**config.mk**
```make
export PLATFORM = ihp-sg13g2
export DESIGN_NAME = product_to_fp32
export DESIGN_NICKNAME = d
export VERILOG_FILES = /design/src/rtl/fp_defs.sv /design/src/rtl/fp_round_rne.sv /design/src/rtl/product_to_fp32.sv
export SDC_FILE = /design/constraint.sdc
export NUM_CORES = 1
export LEC_CHECK = 0
export CAP_MARGIN = 20
export CORE_UTILIZATION = 50
export DETAILED_ROUTE_END_ITERATION = 10
export DONT_BUFFER_PORTS = 1
export HOLD_SLACK_MARGIN = 0.15
export MAX_ROUTING_LAYER = Metal4
export PLACE_DENSITY_LB_ADDON = 0.05
export SETUP_SLACK_MARGIN = 0.3
export SLEW_MARGIN = 20
export SYNTH_ARGS = -nofsm -noshare
export SYNTH_HDL_FRONTEND = slang
export SYNTH_HIERARCHICAL = 1
export SYNTH_SLANG_ARGS = --single-unit
```
**constraint.sdc**
```tcl
create_clock -name clk -period 2.9 [get_ports clk]
set_input_delay 0 -clock clk [delete_from_list [all_inputs] [get_ports clk]]
set_output_delay 0 -clock clk [all_outputs]
set_load 0.1 [all_outputs]
```
**src/rtl/fp_defs.sv**
```systemverilog
// Shared float32 field widths, exponent bias and converter state encodings.
package fp_defs;

   localparam int FP_BIAS  = 127;
   localparam int FP_EXP_W = 8;
   localparam int FP_MAN_W = 23;

   typedef enum logic [1:0] {
      ST_IDLE  = 2'd0,
      ST_NORM  = 2'd1,
      ST_ROUND = 2'd2,
      ST_HOLD  = 2'd3
   } state_t;

endpackage

```
**src/rtl/fp_round_rne.sv**
```systemverilog
// Round-to-nearest-even on a 24-bit significand; combinational.
// A carry out of 24 bits renormalises to 1.0 and bumps the exponent.
module fp_round_rne
   import fp_defs::*;
(
   input  logic [FP_MAN_W:0]   kept_i,
   input  logic                g_i,
   input  logic                s_i,
   input  logic [FP_EXP_W:0]   e_i,
   output logic [FP_MAN_W-1:0] man_o,
   output logic [FP_EXP_W:0]   exp_o
);

   logic             inc;
   logic [FP_MAN_W+1:0] sum;

   assign inc = g_i & (s_i | kept_i[0]);
   assign sum = {1'b0, kept_i} + {{(FP_MAN_W+1){1'b0}}, inc};

   always_comb begin
      man_o = sum[FP_MAN_W-1:0];
      exp_o = e_i;
      if (sum[FP_MAN_W+1]) begin
         man_o = '0;
         exp_o = e_i + 1'b1;
      end
   end

endmodule

```
**src/rtl/product_to_fp32.sv**
```systemverilog
// Unsigned 32-bit product to float32, normalised one left shift per cycle.
// FP_ROUND_EN selects round-to-nearest-even; otherwise the mantissa is truncated.
module product_to_fp32 #(
   parameter int IN_W    = 32,
   parameter int FP_BIAS = 127
) (
   input  logic            clk,
   input  logic            rst_n,
   input  logic            in_valid,
   output logic            in_ready,
   input  logic [IN_W-1:0] in_data,
   output logic            out_valid,
   input  logic            out_ready,
   output logic [31:0]     out_data,
   output logic            busy
);
   import fp_defs::*;

   state_t              state_q;
   logic [IN_W-1:0]     m_q;
   logic [FP_EXP_W:0]   e_q;
   logic [31:0]         out_data_q;

   logic [FP_MAN_W-1:0] man_r;
   logic [FP_EXP_W:0]   exp_r;

`ifdef FP_ROUND_EN
   fp_round_rne u_round (
      .kept_i (m_q[IN_W-1:IN_W-24]),
      .g_i    (m_q[IN_W-25]),
      .s_i    (|m_q[IN_W-26:0]),
      .e_i    (e_q),
      .man_o  (man_r),
      .exp_o  (exp_r)
   );
`else
   assign man_r = m_q[IN_W-2:IN_W-24];
   assign exp_r = e_q;
`endif

   always_ff @(posedge clk) begin
      if (!rst_n) begin
         state_q    <= ST_IDLE;
         m_q        <= '0;
         e_q        <= '0;
         out_data_q <= '0;
      end else begin
         case (state_q)
            ST_IDLE: begin
               if (in_valid) begin
                  m_q <= in_data;
                  e_q <= (FP_EXP_W+1)'(FP_BIAS + IN_W - 1);
                  if (in_data == '0) begin
                     out_data_q <= '0;
                     state_q    <= ST_HOLD;
                  end else begin
                     state_q    <= ST_NORM;
                  end
               end
            end
            ST_NORM: begin
               if (m_q[IN_W-1]) begin
                  state_q <= ST_ROUND;
               end else begin
                  m_q <= m_q << 1;
                  e_q <= e_q - 1'b1;
               end
            end
            ST_ROUND: begin
               out_data_q <= {1'b0, exp_r[FP_EXP_W-1:0], man_r};
               state_q    <= ST_HOLD;
            end
            ST_HOLD: begin
               if (out_ready) state_q <= ST_IDLE;
            end
            default: state_q <= ST_IDLE;
         endcase
      end
   end

   // Handshake outputs depend only on the registered state.
   assign in_ready  = (state_q == ST_IDLE);
   assign busy      = (state_q != ST_IDLE);
   assign out_valid = (state_q == ST_HOLD);
   assign out_data  = out_data_q;

endmodule

```
==> impl_metrics.tcl, run 1 <==
set metrics [dict create \
    outcome "complete, but fails checks" \
    violations "fanout limit" \
    wl_metal4_um 763 \
    worstMarginPinSlew_ns 0.574 \
    ctsLongestPathBuffers 2 \
    synth.ff_latch_count 73 \
    crit_chain "or2_1 > inv_8 > a22oi_1 > a22oi_1 > dlygate4sd3_1 > nor2_1 > dlygate4sd3_1" \
    slew_violations 0 \
    report.final.setup_viol 0 \
    die_w_um 159 \
    max-vdd-ir-drop_uv 4230 \
    yosysWarnings 3 \
    grt_pass1_vias 3739 \
    r2r-end "m_q[0]$_SDFFE_PN0P_" \
    cts_root_buf "buf_4" \
    critPathArrivalTime_ns 2.65 \
    layout-drive-gt1-share_pct 13.6 \
    crit_slowest_cell "or2_1" \
    vias 3577 \
    crit_path_start_kind "flop" \
    synth.distinct_cells 32 \
    internal-power_w 0.00198 \
    r2r-start "state_q[0]$_SDFFE_PN0P_" \
    r2r_cells 7 \
    tns_ns 0 \
    initial_core_util_pct 51.3 \
    finalPower_w 0.00255 \
    avgSynthCellArea_sq_um 16.3 \
    place_congestion 0.623 \
    rsz0062_at_grt "false" \
    route.detailed.drc 0 \
    viasPerCell 5.80 \
    p_per_area_nw_per_um2 280 \
    netlist_instances 468 \
    skew_ns 0.0110 \
    grt_max_degree 67 \
    cellLeakagePower_nw 408 \
    clk_latency_ns 0.33 \
    slew_headroom_pct 77.1 \
    antenna_found_initial 0 \
    place_area_sq_um 7890 \
    hold_path_startpoint "in_data[15]" \
    num_tap_cells 0 \
    pwr-share-comb_pct 11.4 \
    cts_made_buffers 17 \
    clkSinkCount 73 \
    final_cell_mix "dfrbpq_1, tiehi, o21ai_1" \
    fin_area_sq_um 9080 \
    finalCriticalPeriod_ns 2.43 \
    crit_path_end_kind "flop" \
    holdPathEnd "out_data[0]$_SDFFE_PN0P_" \
    die_area_sq_um 25100 \
    drt_first_pass_iters 4 \
    finalHoldViolations 0 \
    swShare_pct 22.1 \
    max_freq_mhz 411 \
    num_rows 32 \
    cp.required_ns 3.11 \
    routedLengthmetal2_um 8040 \
    cts_setup_buffers 0 \
    fp.coreArea_sq_um 14900 \
    cts_tree "built" \
    routed_wl_um 15800 \
    fillCellCount 807 \
    fin_hold_ws_ns 0.151 \
    path_max_fanout 8 \
    metal3_length_um 6990 \
    ff2ff_setup_slack_ns 0.47 \
    p_seq_share_pct 61.2 \
    fanout_violations 1 \
    wire_per_inst_um 25.6 \
    min_period_over_period_pct 84.0 \
    dieHeight_um 159 \
    path_clk_slew_ns 0.03 \
    postRouteAntennaNets 0 \
    synthToLayoutAreaGrowth_pct 19.0 \
    top_level_ports 71 \
    critPathMaxStageDelay_ns 0.50 \
    grt_overflow 0 \
    hold_class "in -> reg" \
    fin_nets 648 \
    insertedDiodeCount 0 \
    grt_pass1_wl_um 24800 \
    port_buffers 0 \
    htree_num_levels 4 \
    seq_area_frac_synth_pct 46.9 \
    drtIter0Drc 154 \
    criticalPathCategory "reg -> reg" \
    maxCapViolCount 0 \
    grt_usage_pct 11.9 \
    power.switching_w 0.000562 \
    place_hpwl_um 11300 \
    hold_path_depth 5 \
    synth_area_sq_um 7630 \
    clockPowerShare_pct 27.4 \
]
==> logic make-up (layout without fill, tap and decap cells) <==
logic type	Yosys count	count (layout)	synth area share [%]
xor gates and xnor gates	5	5	0.951
other	2	74	0.190
buffers and inverters	81	158	10.4
muxes	1	1	0.238
AOI/OAI and AO/OA	168	168	23.0
DFF	73	73	46.9
and+or+nand+nor	138	138	18.3
==> layout make-up <==
class / count / area, sq um / share of cell area [%]
clock buffer: 17 / 392 / 4.31
inverter: 40 / 230 / 2.54
sequential: 73 / 3580 / 39.4
multi-input combinational: 312 / 3250 / 35.7
clock inverter: 7 / 38.1 / 0.419
tie: 74 / 537 / 5.91
timing repair buffer: 94 / 1060 / 11.7
==> per-stage QoR <==
step	util (%)	setup slack (ns)	instances
after global placement	53.1	0.986	540
after CTS	60.6	0.472	606
after detailed placement	53.1	0.924	540
final	61.1	0.465	617
after global routing	61.1	0.325	617
after floorplan	-	1.56	540
==> flip-flops by register name, summed over array words and instances (netlist names) <==
| signal | flops |
|---|---|
| out_data | 31 |
| state_q | 2 |
| e_q | 8 |
| m_q | 32 |
==> worst max-delay path by stage <==
stage	start	to	cells after the start
after floorplan	state_q[0]$_SDFFE_PN0P_	state_q[1]$_SDFFE_PN0P_	5
after global placement	state_q[0]$_SDFFE_PN0P_	m_q[17]$_SDFFE_PN0P_	6
after detailed placement	state_q[0]$_SDFFE_PN0P_	m_q[6]$_SDFFE_PN0P_	6
after CTS	state_q[0]$_SDFFE_PN0P_	m_q[0]$_SDFFE_PN0P_	7
after global routing	state_q[0]$_SDFFE_PN0P_	m_q[0]$_SDFFE_PN0P_	7
final	state_q[0]$_SDFFE_PN0P_	m_q[0]$_SDFFE_PN0P_	7
==> cells in the mapped netlist, drive strengths merged <==
library cell / instances / area share [%]
nand3b: 2 / 0.33
inv: 40 / 3.0
nand2b: 1 / 0.19
tielo: 1 / 0.095
nor3: 3 / 0.36
or4: 2 / 0.38
a21oi: 67 / 10
o21ai: 65 / 7.7
buf: 41 / 7.4
xnor2: 5 / 0.95
tiehi: 1 / 0.095
or3: 1 / 0.17
nand4: 2 / 0.29
mux2: 1 / 0.24
dfrbpq: 73 / 47
nand3: 35 / 4.2
nor2: 8 / 0.86
a221oi: 3 / 0.57
or2: 4 / 0.48
nor2b: 2 / 0.24
a22oi: 33 / 4.7
nand2: 34 / 4.6
nor4: 13 / 2.6
and2: 31 / 3.7
==> layer usage <==
layer / track usage (%) / share of wire (%)
Metal2: 21.3 / 51
Metal3: 13.5 / 44
Metal4: 0.446 / 4.8
Metal5: - / 0
==> power by group through the flow <==
stage          logic [W]  registers [W]  clock network (W)
2_1_floorplan   0.000250        0.00155                  0
3_3_place_gp    0.000234        0.00157                  0
3_5_place_dp    0.000239        0.00157                  0
4_1_cts         0.000284        0.00156           0.000716
5_1_grt         0.000321        0.00157           0.000762
6_report        0.000291        0.00156           0.000698
==> what timing repair did <==
item	CTS	global route
gates resized for setup	0	0
hold buffers	42	0
endpoints found under the hold margin	73	0
==> critical path, delay by kind of cell (launching register included) <==
kind	cells	cell delay (ns)
AND/OR/NAND/NOR	2	0.55
flip-flops	1	0.25
buffers and inverters	3	0.98
AO/OA/AOI/OAI	2	0.54
Power figures use the tool's default switching activity.
==> inputs of run 2 (changes only) <==
- ABC_AREA: unset -> 1
- clock period: 2.9 -> 2.4 ns (I/O delays scaled with it)
==> impl_metrics.tcl, run 2 <==
set metrics [dict create \
    netlist_top_cells_area "dfrbpq_1, nand2_1, nor2_1" \
    drt_first_pass_iters 4 \
    place_hpwl_um 9590 \
    initial_core_util_pct 52.5 \
    yosys.cell_count.top_type "nand2_1" \
    crit_path_end_kind "flop" \
    port_buffers 0 \
    htree_num_levels 4 \
    endpoint "m_q[9]$_SDFFE_PN0P_" \
    crit_slowest_cell "nor3_1" \
    fanout_violations 1 \
    r2r_cells 7 \
    max-vdd-ir-drop_uv 8920 \
    synth-main-ff-cell "dfrbpq_1" \
    synth.ff_latch_count 73 \
    max_freq_mhz 649 \
    path_delay_family "simple AND/OR/NAND/NOR gates" \
    ctsResizeCount 0 \
    maxCapViolCount 0 \
    synth_common_cells "nand2_1, nor2_1, dfrbpq_1, a21oi_1, a22oi_1" \
    route.detailed.drc 0 \
    min_period_over_period_pct 64.2 \
    criticalPathCategory "reg -> reg" \
    finalCriticalPeriod_ns 1.54 \
    grt_pass1_vias 3156 \
    cts_tree "built" \
    synth_top_area_cell "dfrbpq_1" \
    violations "fanout limit" \
    cp.required_ns 2.61 \
    rsz0062_at_grt "false" \
    viasPerCell 5.39 \
    slew_violations 0 \
    wire_per_inst_um 22.4 \
    synth_mux_area_share_pct 0 \
    synth.distinct_cells 21 \
    outcome "complete, but fails checks" \
    synth_area_sq_um 6570 \
    startpoint "state_q[0]$_SDFFE_PN0P_" \
    path_max_fanout 8 \
    layout-drive-gt1-share_pct 4.82 \
    ff2ff_setup_slack_ns 0.86 \
    fillCellCount 658 \
    die_area_sq_um 22400 \
    crit_chain "nor3_1 > nor2_2 > buf_1 > buf_1 > buf_1 > nand2_1 > a21oi_1" \
    layout_commonest_cell "nand2_1" \
    grt_pass1_wl_um 20300 \
    critPathMaxStageDelay_ns 0.41 \
    seq_area_frac_synth_pct 54.4 \
    fp.coreArea_sq_um 12500 \
    synthToLayoutAreaGrowth_pct 23.5 \
    post-place-ws_ns 0.890 \
    report.final.setup_viol 0 \
    fin_nets 612 \
    cts_made_buffers 17 \
    grt_max_degree 30 \
    cp_num_buf_inv 3 \
    num_rows 29 \
    hold_class "in -> reg" \
    final_cell_mix "nand2_1, nor2_1, dfrbpq_1, tiehi, a21oi_1" \
    finalHoldViolations 0 \
    largest_reg_flops 32 \
    slew_headroom_pct 81.7 \
    insertedDiodeCount 0 \
    yosysWarnings 3 \
    grt_overflow 0 \
    grt_usage_pct 11.2 \
    p_per_area_nw_per_um2 411 \
    crit_top_cell "buf_1" \
    yosysTopAreaCellShare_pct 54.4 \
    cp.depth 7 \
    ctsLongestPathBuffers 2 \
    tns_ns 0 \
    routed_wl_um 13000 \
    crit_path_start_kind "flop" \
    top_level_ports 71 \
    netlist_instances 438 \
    clkSinkCount 73 \
    vias 3129 \
    clk_latency_ns 0.33 \
    worstMarginPinSlew_ns 0.458 \
    num_tap_cells 0 \
    hold_buffers 35 \
    antenna_found_initial 0 \
    synth-simple-area-share_pct 28.0 \
    r2r-start "state_q[0]$_SDFFE_PN0P_" \
    cts_setup_buffers 0 \
    critPathArrivalTime_ns 1.75 \
    path_clk_slew_ns 0.03 \
    regArea_sq_um 3580 \
    multiInputGateArea_sq_um 2640 \
    synth_compound_area_share_pct 12.2 \
    cellLeakagePower_nw 313 \
    avgSynthCellArea_sq_um 15.0 \
    drtIter0Drc 206 \
    die_w_um 150 \
    place_congestion 0.661 \
    skew_ns 0.00283 \
    largest-register "m_q" \
    synth_comb_area_leader "simple AND/OR/NAND/NOR gates" \
    dieHeight_um 150 \
    cts_root_buf "buf_4" \
    setup_ws_ns 0.858 \
    postRouteAntennaNets 0 \
    r2r-end "m_q[9]$_SDFFE_PN0P_" \
    synthXorXnorAreaFrac_pct 0 \
]
==> run 2: worst min path at each step <==
stage | startpoint | to | slack, ns | cells after the start
global placement | rst_n | out_data[30]$_SDFFE_PN0P_ | 0.10 | 2
CTS | in_data[4] | state_q[1]$_SDFFE_PN0P_ | 0.17 | 9
global route | in_data[15] | m_q[15]$_SDFFE_PN0P_ | 0.19 | 3
floorplan | in_data[0] | m_q[0]$_SDFFE_PN0P_ | 0.13 | 2
detailed placement | rst_n | out_data[30]$_SDFFE_PN0P_ | 0.10 | 2
finish | in_data[4] | out_data[12]$_SDFFE_PN0P_ | 0.19 | 8
==> run 2: cell type report <==
type	instances	area share (%)
clock buffer	17	4.83
inverter	13	0.872
clock inverter	7	0.470
timing repair buffer	74	10.6
multi-input combinational	323	32.6
sequential	73	44.1
tie	74	6.62
==> run 2: cell families after synthesis <==
group	after synthesis
other	2
AO/OA/AOI/OAI	82
flip-flops	73
AND/OR/NAND/NOR	241
buffers and inverters	40
==> run 2: worst reg2reg max path, stage by stage, from the launching register on <==
cell      delay [ns]
dfrbpq_1        0.23
nor3_1          0.41
nor2_2          0.17
buf_1           0.18
buf_1           0.17
buf_1           0.15
nand2_1         0.06
a21oi_1         0.06
==> run 2: power breakdown <==
group | switching (W) | total, W | internal, W
Combinational | 0.000254 | 0.000399 | 0.000145
Clock | 0.000329 | 0.000840 | 0.000511
Sequential | 0.000271 | 0.00210 | 0.00183
==> run 2: per-layer routing <==
| layer | wire, um | vias to the layer above | track usage [%] |
|---|---|---|---|
| Metal1 | - | 1702 | - |
| Metal2 | 7430 | 1389 | 21.3 |
| Metal3 | 5390 | 38 | 12.0 |
| Metal4 | 186 | 0 | 0 |
| Metal5 | 0 | - | - |
==> run 2: metrics by stage <==
stage                     utilization [%]  hold WS, ns  cells  power (W)  instance area (sq um)
after floorplan                         -        0.128    510    0.00239                   7090
after global placement               56.5        0.104    517    0.00246                   7070
after CTS                            64.5        0.173    576    0.00335                   8080
after detailed placement             56.5        0.103    517    0.00247                   7070
after global routing                 64.8        0.190    581    0.00347                   8110
final                                64.8        0.190    581    0.00334                   8110
==> inputs of run 3 (changes only) <==
- clock period: 2.4 -> 1.3 ns (I/O delays scaled with it)
==> impl_metrics.tcl, run 3 (synthesis gave the netlist of run 2 again) <==
set metrics [dict create \
    crit_path_start_kind "flop" \
    outcome "complete, but fails checks" \
    r2r_cells 7 \
    report.final.setup_viol 0 \
    initial_core_util_pct 52.5 \
    crit_top_cell "nor2_2" \
    crit_path_end_kind "flop" \
    slew_violations 0 \
    grt_use_metal3_pct 13.5 \
    min_period_over_period_pct 84.1 \
    num_tap_cells 0 \
    cp.required_ns 1.51 \
    postRouteAntennaNets 0 \
    crit_chain "buf_2 > nor3_2 > nor2_2 > nor2_2 > nand3b_1 > or2_1 > a21oi_2" \
    top_level_ports 71 \
    maxCapViolCount 0 \
    fp.coreArea_sq_um 12500 \
    path_clk_slew_ns 0.03 \
    slew_headroom_pct 82.6 \
    critPathMaxStageDelay_ns 0.22 \
    dieHeight_um 150 \
    max-vdd-ir-drop_uv 11400 \
    grt_busiest_layer "Metal2" \
    cts_root_buf "buf_4" \
    routedLengthmetal2_um 8000 \
    fin_nets 682 \
    endpoint "e_q[7]$_SDFFE_PN0P_" \
    fin_hold_ws_ns -0.246 \
    p_per_area_nw_per_um2 702 \
    drtIter0Drc 282 \
    critPathArrivalTime_ns 1.31 \
    layout_commonest_cell "nand2_1" \
    grt_pass1_vias 3578 \
    hold_class "in -> reg" \
    cts_made_buffers 17 \
    startpoint "state_q[1]$_SDFFE_PN0P_" \
    port_buffers 0 \
    routed_wl_um 15000 \
    finalPower_w 0.00682 \
    rsz0062_at_grt "true" \
    htree_num_levels 4 \
    grt_overflow 0 \
    drt_first_pass_iters 4 \
    place_area_sq_um 7430 \
    layout-drive-gt1-share_pct 21.4 \
    path_max_fanout 5 \
    crit_slowest_cell "dfrbpq_2" \
    ff2ff_setup_slack_ns 0.21 \
    max_freq_mhz 915 \
    finalHoldViolations 30 \
    num_rows 29 \
    clkSinkCount 73 \
    grtUsagemetal4_pct 0.391 \
    metal3_length_um 6220 \
    wire_per_inst_um 22.8 \
    viasPerCell 5.48 \
    r2r-start "state_q[1]$_SDFFE_PN0P_" \
    fanout_violations 1 \
    fin_area_sq_um 9710 \
    largest_reg_flops 32 \
    final_cell_mix "nand2_1, tiehi, dfrbpq_1" \
    grt_usage_pct 12.4 \
    grt_max_degree 30 \
    place_hpwl_um 10000 \
    vias 3614 \
    ctsLongestPathBuffers 2 \
    wl_metal4_um 818 \
    grt_pass1_wl_um 22700 \
    hold_path_startpoint "rst_n" \
    synthToLayoutAreaGrowth_pct 47.8 \
    skew_ns 0.00859 \
    tns_ns 0 \
    largest-register "m_q" \
    violations "hold timing, fanout limit" \
    criticalPathCategory "reg -> reg" \
    die_area_sq_um 22400 \
    insertedDiodeCount 0 \
    place_congestion 0.617 \
    die_w_um 150 \
    cellLeakagePower_nw 255 \
    clk_latency_ns 0.34 \
    route.detailed.drc 0 \
    antenna_found_initial 0 \
    finalCriticalPeriod_ns 1.09 \
    r2r-end "e_q[7]$_SDFFE_PN0P_" \
    worstMarginPinSlew_ns 0.436 \
    use_metal2_pct 23.1 \
    cts_tree "built" \
]
run 3: worst min path at each step:
stage	to	cells past startpoint
finish	out_data[25]$_SDFFE_PN0P_	2
global route	out_data[25]$_SDFFE_PN0P_	2
CTS	out_data[30]$_SDFFE_PN0P_	2
detailed placement	out_data[30]$_SDFFE_PN0P_	2
global placement	out_data[30]$_SDFFE_PN0P_	2
floorplan	m_q[0]$_SDFFE_PN0P_	2
run 3: final cells by class:
cell class                 instances  area [sq um]
tie                               74           537
multi-input combinational        323          2890
inverter                          13          90.7
clock inverter                     7          38.1
fill                             543          2810
sequential                        73          3580
timing repair buffer             144          2120
clock buffer                      25           450
run 3: power by group:
| group | total, W | internal, W | switching (W) |
|---|---|---|---|
| Clock | 0.00164 | 0.00101 | 0.000630 |
| Combinational | 0.00168 | 0.000669 | 0.00101 |
| Sequential | 0.00349 | 0.00337 | 0.000121 |
| Total | 0.00682 | 0.00505 | 0.00176 |
run 3: worst max-delay path, delay by kind of cell, from the launching register on:
kind	cells	cell delay (ns)
AOI/OAI and AO/OA	1	0.07
DFF	1	0.22
and+or+nand+nor	5	0.60
buffers and inverters	1	0.09
run 3: metrics by stage:
| step | instances | setup slack (ns) | utilization (%) |
|---|---|---|---|
| after floorplan | 510 | -0.0102 | - |
| after global placement | 556 | 0.142 | 59.3 |
| after detailed placement | 556 | 0.108 | 59.3 |
| after CTS | 641 | 0.255 | 70.6 |
| after global routing | 659 | 0.143 | 77.5 |
| final | 659 | 0.207 | 77.5 |
run 3: what timing repair did:
| action | CTS | global route |
|---|---|---|
| gates resized for setup | 47 | 100 |
| hold buffers | 35 | 1 |
| setup endpoints to repair | 71 | 72 |
| setup buffers | 18 | 17 |
| pin swaps | 18 | 37 |
| endpoints found under the hold margin | 69 | 36 |
run 3: per-layer routing:
metal   up-vias  part of all wire [%]
Metal5        -                     0
Metal4        0                   5.4
Metal3      133                    41
Metal2     1632                    53
Metal1     1849                     -
